**src/rtl/fetch_pc_if.sv**
```systemverilog
// rtl/fetch_pc_if.sv - instruction-memory request/ready handshake between fetch_pc and imem
interface fetch_pc_if;
  logic        imem_req;
  logic [31:0] imem_addr;
  logic        imem_ready;
  logic [31:0] imem_rdata;

  modport master (output imem_req, imem_addr, input imem_ready, imem_rdata);
  modport slave  (input imem_req, imem_addr, output imem_ready, imem_rdata);
endinterface

```
**src/rtl/fetch_pc.sv**
```systemverilog
// rtl/fetch_pc.sv - program counter and fetch FSM with redirect and misaligned-target trap
module fetch_pc #(
  parameter logic [31:0] RESET_PC = 32'h0000_0000,
  parameter logic [31:0] TRAP_PC  = 32'h0000_0100
) (
  input  logic         clk,
  input  logic         reset,
  input  logic [31:0]  add4Out,
  input  logic         redirect_valid,
  input  logic [31:0]  redirect_pc,
  input  logic         stall,
  fetch_pc_if.master   imem,
  output logic [31:0]  pcOut,
  output logic [31:0]  instr_out,
  output logic         fetch_valid,
  output logic [31:0]  instr_pc,
  output logic         misalign_err
);

  typedef enum logic {SETTLE, REQ} state_t;

  state_t      state_q, state_d;
  logic [31:0] pc_q, pc_d;
  logic [31:0] instr_q, instr_d;
  logic [31:0] ipc_q, ipc_d;
  logic        req_q, req_d;
  logic        fv_q, fv_d;
  logic        mis_q, mis_d;
  logic        pend_valid_q, pend_valid_d;
  logic [31:0] pend_pc_q, pend_pc_d;

  logic        redir_apply;
  logic [31:0] redir_tgt;

  always_ff @(posedge clk or posedge reset) begin
    if (reset) begin
      state_q      <= SETTLE;
      pc_q         <= RESET_PC;
      instr_q      <= '0;
      ipc_q        <= '0;
      req_q        <= 1'b0;
      fv_q         <= 1'b0;
      mis_q        <= 1'b0;
      pend_valid_q <= 1'b0;
      pend_pc_q    <= '0;
    end else begin
      state_q      <= state_d;
      pc_q         <= pc_d;
      instr_q      <= instr_d;
      ipc_q        <= ipc_d;
      req_q        <= req_d;
      fv_q         <= fv_d;
      mis_q        <= mis_d;
      pend_valid_q <= pend_valid_d;
      pend_pc_q    <= pend_pc_d;
    end
  end

  always_comb begin
    state_d      = state_q;
    pc_d         = pc_q;
    instr_d      = instr_q;
    ipc_d        = ipc_q;
    req_d        = req_q;
    fv_d         = 1'b0;
    mis_d        = 1'b0;
    pend_valid_d = pend_valid_q;
    pend_pc_d    = pend_pc_q;
    redir_apply  = 1'b0;
    redir_tgt    = redirect_pc;

    case (state_q)
      SETTLE: begin
        if (redirect_valid) begin
          redir_apply = 1'b1;
        end else if (!stall) begin
          state_d = REQ;
          req_d   = 1'b1;
        end
      end
      REQ: begin
        if (imem.imem_ready) begin
          // A same-cycle redirect beats the pending one; either way the fetched word is dropped
          if (redirect_valid) begin
            redir_apply = 1'b1;
          end else if (pend_valid_q) begin
            redir_apply = 1'b1;
            redir_tgt   = pend_pc_q;
          end else begin
            instr_d = imem.imem_rdata;
            ipc_d   = pc_q;
            fv_d    = 1'b1;
            pc_d    = add4Out;
          end
          pend_valid_d = 1'b0;
          req_d        = 1'b0;
          state_d      = SETTLE;
        end else if (redirect_valid) begin
          pend_valid_d = 1'b1;
          pend_pc_d    = redirect_pc;
        end
      end
      default: state_d = SETTLE;
    endcase

    if (redir_apply) begin
      if (redir_tgt[1:0] == 2'b00) begin
        pc_d = redir_tgt;
      end else begin
        pc_d  = TRAP_PC;
        mis_d = 1'b1;
      end
    end
  end

  assign pcOut          = pc_q;
  assign imem.imem_req  = req_q;
  assign imem.imem_addr = pc_q;
  assign instr_out      = instr_q;
  assign instr_pc       = ipc_q;
  assign fetch_valid    = fv_q;
  assign misalign_err   = mis_q;

endmodule

```
**src/flat_wrapper.sv**
```systemverilog
// flat-port wrapper written by rule: the top's interface ports become plain ports
module fetch_pc_flat 
#(
  parameter logic [31:0] RESET_PC = 32'h0000_0000,
  parameter logic [31:0] TRAP_PC  = 32'h0000_0100
)
  (clk, reset, add4Out, redirect_valid, redirect_pc, stall, pcOut, instr_out, fetch_valid, instr_pc, misalign_err, imem_imem_req, imem_imem_addr, imem_imem_ready, imem_imem_rdata);
  fetch_pc_if imem_i ();
  input  logic clk;
  input  logic reset;
  input  logic [31:0] add4Out;
  input  logic redirect_valid;
  input  logic [31:0] redirect_pc;
  input  logic stall;
  output logic [31:0] pcOut;
  output logic [31:0] instr_out;
  output logic fetch_valid;
  output logic [31:0] instr_pc;
  output logic misalign_err;
  output wire logic [$bits(imem_i.imem_req)-1:0] imem_imem_req;
  output wire logic [$bits(imem_i.imem_addr)-1:0] imem_imem_addr;
  input wire logic [$bits(imem_i.imem_ready)-1:0] imem_imem_ready;
  input wire logic [$bits(imem_i.imem_rdata)-1:0] imem_imem_rdata;
  assign imem_imem_req = imem_i.imem_req;
  assign imem_imem_addr = imem_i.imem_addr;
  assign imem_i.imem_ready = imem_imem_ready;
  assign imem_i.imem_rdata = imem_imem_rdata;
  fetch_pc #(.RESET_PC(RESET_PC), .TRAP_PC(TRAP_PC)) u_core (.clk(clk), .reset(reset), .add4Out(add4Out), .redirect_valid(redirect_valid), .redirect_pc(redirect_pc), .stall(stall), .imem(imem_i), .pcOut(pcOut), .instr_out(instr_out), .fetch_valid(fetch_valid), .instr_pc(instr_pc), .misalign_err(misalign_err));
endmodule
```
**config.mk**
```make
export PLATFORM = ihp-sg13g2
export DESIGN_NAME = fetch_pc_flat
export DESIGN_NICKNAME = d
export VERILOG_FILES = /design/src/rtl/fetch_pc_if.sv /design/src/rtl/fetch_pc.sv /design/src/flat_wrapper.sv
export SDC_FILE = /design/constraint.sdc
export NUM_CORES = 1
export LEC_CHECK = 0
export ABC_AREA = 1
export BUFFER_PORTS_ARGS = -buffer_cell sg13g2_buf_2
export CAP_MARGIN = 20
export CORE_MARGIN = 20
export CORE_UTILIZATION = 45
export CTS_BUF_LIST = sg13g2_buf_4 sg13g2_buf_8 sg13g2_buf_16
export CTS_CLUSTER_DIAMETER = 50
export CTS_CLUSTER_SIZE = 8
export DETAILED_ROUTE_END_ITERATION = 7
export HOLD_SLACK_MARGIN = 0.08
export PLACE_DENSITY = 0.85
export SLEW_MARGIN = 10
export SYNTH_ARGS = -nofsm -noshare
export SYNTH_HDL_FRONTEND = slang
export SYNTH_SLANG_ARGS = --single-unit
```
**constraint.sdc**
```tcl
create_clock -name clk -period 4.2 [get_ports clk]
set_input_delay 1.26 -clock clk [delete_from_list [all_inputs] [get_ports clk]]
set_output_delay 1.26 -clock clk [all_outputs]
set_load 0.05 [all_outputs]
```
==> impl_results.md <==
- Pre-antenna DRT Iters: 4
- Avg Cell Area, Syn: 20.2 sq um
- Crit-path cells: buf_2, nor2_2, inv_4, nor2_1, buf_1, buf_2, buf_1, mux2_1
- Post-Route Setup TNS: 0 ns
- Synthesized instance count: 546
- Hold slack: 0.289 ns
- Slowest Stage Delay on Critical Path: 0.33 ns
- Grt Metal2 use: 22.3%
- TritonCTS clock tree: built
- Hold-fix buffers, CTS: 0
- Part of the cycle the worst path needs: 59.8%
- Failing checks: max-fanout violations
- Final setup fails: 0
- Initial Utilization: ~47%
- Unrepaired setup endpoints after global routing: no
- Yosys cell types: 21
- Post-CTS sizing: 0
- Metal3 Wirelength: 11.0 mm
- Setup CP Type: in2reg
- Multi-input logic area: 0.00367 sq mm
- Area Growth Syn to Fin: 29.7%
- Top_reg_cell synth: dfrbpq_1
- Die Span Y: 197 microns
- Hold Crit Start: u_core.pend_pc_q[8]$_DFFE_PP0P_
- Clk_skew: 0.0134 ns
- Slowest CP cell: nor2_1
- Mux contribution to synthesized area: roughly 15%
- Worst EP arrival: 2.76 ns
- R2r worst-path depth: 7
- F_max: 398 MHz
- Std cell rows: 40
- Reg2Reg Launch Point: u_core.pend_valid_q$_DFFE_PP0P_
- Largest net degree at the start of global routing: 17
- Worst Hold Path EP: u_core.pend_pc_q[8]$_DFFE_PP0P_
- Xor/xnor share of the synthesized area: 0%
- First-pass GRT wire length: approximately 37 mm
- Flop-to-flop setup slack: between 2 and 3 ns
- Fillers: 1200
- Core area: 0.0237 sq mm
- Number of diodes: 0
- Register bit count reported by yosys: 133
- Run status: finished with violations
- CTS sink count: approximately 130
- Simple-Gate Fraction of Synth Area: around an eighth
- Initial antenna violation count: 0
- Post-Syn Area: 0.0110 sq mm
- Wirelength per Cell: 30.4 microns
- Complex-gate fraction of the synthesized area: 5.80%
- Post-CTS setup buffers: 0
- Cell Pwr Density: 388 mW/mm^2
- Syn nets: 647
- CTS Buf Count: 49
- Routed via count: ~4700
- Grt peak-use layer: Metal2
- Clk Latency, worst-skew pair: 0.37 ns
- Vias per inst: approximately 5.6
- Routed WL: 25.1 mm
- Minimum clock period: 2.51 ns
- Worst reg2reg path endpoint: u_core.instr_out[28]$_DFFE_PP0P_
- Worst Path Required: 4.45 ns
- Clock Tree Root: buf_8
- Main combinational cell family by area after synthesis: multiplexers
- Nets@finish: 924
- DRT iter0 DRCs: around 230
- Dpl hpwl: 20.0 mm
- Die area: 0.0387 sq mm
- Metal3 Usage GRT: approximately an eighth
- Flip-flop and latch area: roughly 0.0065 sq mm
- Remaining antenna violation count: 0
- Startpoint types: input port
- Die width: 197 microns
- CTS Buffer Depth: 3
- Sequential-to-total area share from yosys stat: 59.0%
- Final Wtd Congestion: 0.582
- Max-cap viol count: 0
- Clock-pin transition on the worst setup and hold timing paths: 0.02 ns
- H-Tree Depth: 5
- Final Hold Viols: 0
- Yosys warning total: 1
- Cell leakage power: 699 nW
- Worst-margin pin slew: 0.424 ns
- Share of cells above drive strength 1: 35.2%
- # port buffers: 231
- Cells on Worst Hold Path: 2
- Tap Count: 0
- CP max FO: 8
- Worst VDD drop: 3790 uV
- IO Count: roughly 230
- Pins over their fanout limit: 1
- Slew Limit Fails: 0
- CP endpoint kind: flip-flop
- Metal4 routed WL: 578 microns
- Metal4 usage: 0%
- Tot GR Track Use: 8.66%
- Hold crit path type: reg2reg
- Number of global-route vias before repair: 4939
- Drt drc: 0
- Slew margin rel.: between 80 and 90%
- WL Metal2: ~14 mm
- Grt total ovfl: 0
[per-stage QoR]
| step | instances | power, mW | area (sq um) | utilization, % | setup WS (ns) |
|---|---|---|---|---|---|
| detailed placement | 772 | 3.99 | 12800 | 54.1 | 1.30 |
| floorplan | 546 | 3.53 | 11000 | - | 0.460 |
| global placement | 772 | 3.97 | 12800 | 54.1 | 1.36 |
| CTS | 826 | 5.60 | 14300 | 60.6 | 1.69 |
| finish | 826 | 5.56 | 14300 | 60.6 | 1.69 |
| global route | 826 | 5.77 | 14300 | 60.6 | 1.59 |
[power by group]
group	switching [mW]	total, mW	internal [mW]
registers	0.177	2.50	2.32
clock network	0.460	1.59	1.13
logic	1.01	1.48	0.467
total	1.65	5.56	3.91
[synthesized netlist by cell type (2+ instances only)]
master    count  share of area, %
nand3_1      30               2.5
buf_2         8              0.66
buf_8        17               3.6
inv_1         8              0.39
dfrbpq_1    133                59
o21ai_1       4              0.33
buf_1        40               2.6
inv_4         2              0.20
nand2_1      96               6.3
buf_4         2              0.26
mux2_1       93                15
nand2_2       3              0.30
nor2_2        3              0.30
nand2b_1      2              0.16
nor2_1       35               2.3
a21oi_1      65               5.3
[metal layers]
metal   part of all wire [%]  up-vias
Metal4                   2.3        0
Metal3                    44       95
Metal5                     0        -
Metal1                     -     2467
Metal2                    54     2088
[flip-flops by register name, summed over array words and instances (netlist names)]
signal	count
u_core.imem.imem_addr	32
u_core.instr_out	32
u_core.instr_pc	32
u_core.pend_pc_q	32
u_core.fetch_valid	1
u_core.imem.imem_req	1
u_core.misalign_err	1
u_core.pend_valid_q	1
u_core.state_q	1
[cells in the final DEF, fill, tap and decap left out]
| cell type | Yosys | layout |
|---|---|---|
| a21oi_1 | 65 | 65 |
| a21oi_2 | 1 | 1 |
| buf_1 | 40 | 61 |
| buf_16 | 0 | 16 |
| buf_2 | 8 | 232 |
| buf_8 | 17 | 33 |
| dfrbpq_1 | 133 | 133 |
| inv_1 | 8 | 13 |
| inv_2 | 1 | 1 |
| inv_4 | 2 | 2 |
| mux2_1 | 93 | 93 |
| nand2_1 | 96 | 96 |
| nand2_2 | 3 | 3 |
| nand2b_1 | 2 | 2 |
| nand3_1 | 30 | 30 |
| nand3b_1 | 1 | 1 |
| nor2_1 | 35 | 35 |
| nor2_2 | 3 | 3 |
| nor2b_1 | 1 | 1 |
| o21ai_1 | 4 | 4 |
| or2_1 | 1 | 1 |
[cell type report]
cell class / instances / area share [%]
clock buffers: 49 / 10.5
inverters: 11 / 0.506
flip-flops and latches: 133 / 45.5
multi-input cells: 335 / 25.6
repair buffers: 293 / 17.8
clock inverters: 5 / 0.190
[worst max-delay path, delay by kind of cell]
| kind | cells | cell delay [ns] |
|---|---|---|
| buffers and inverters | 5 | 0.79 |
| and+or+nand+nor | 2 | 0.50 |
| muxes | 1 | 0.21 |
[worst max-delay path by stage]
stage / from / to / slack, ns
after floorplan: reset / u_core.fetch_valid$_DFF_PP0_ / 0.46
after global placement: redirect_valid / u_core.instr_out[31]$_DFFE_PP0P_ / 1.36
after detailed placement: redirect_valid / u_core.instr_out[28]$_DFFE_PP0P_ / 1.30
after CTS: redirect_valid / u_core.instr_out[28]$_DFFE_PP0P_ / 1.69
after global routing: redirect_valid / u_core.instr_out[28]$_DFFE_PP0P_ / 1.59
final: redirect_valid / u_core.instr_out[28]$_DFFE_PP0P_ / 1.69
[logic make-up (layout without fill, tap and decap cells)]
logic type,Yosys count,after routing
DFF,133,133
buffers and inverters,78,358
and+or+nand+nor,172,172
AOI/OAI and AO/OA,70,70
muxes,93,93
(Power assumes the default switching activity.)
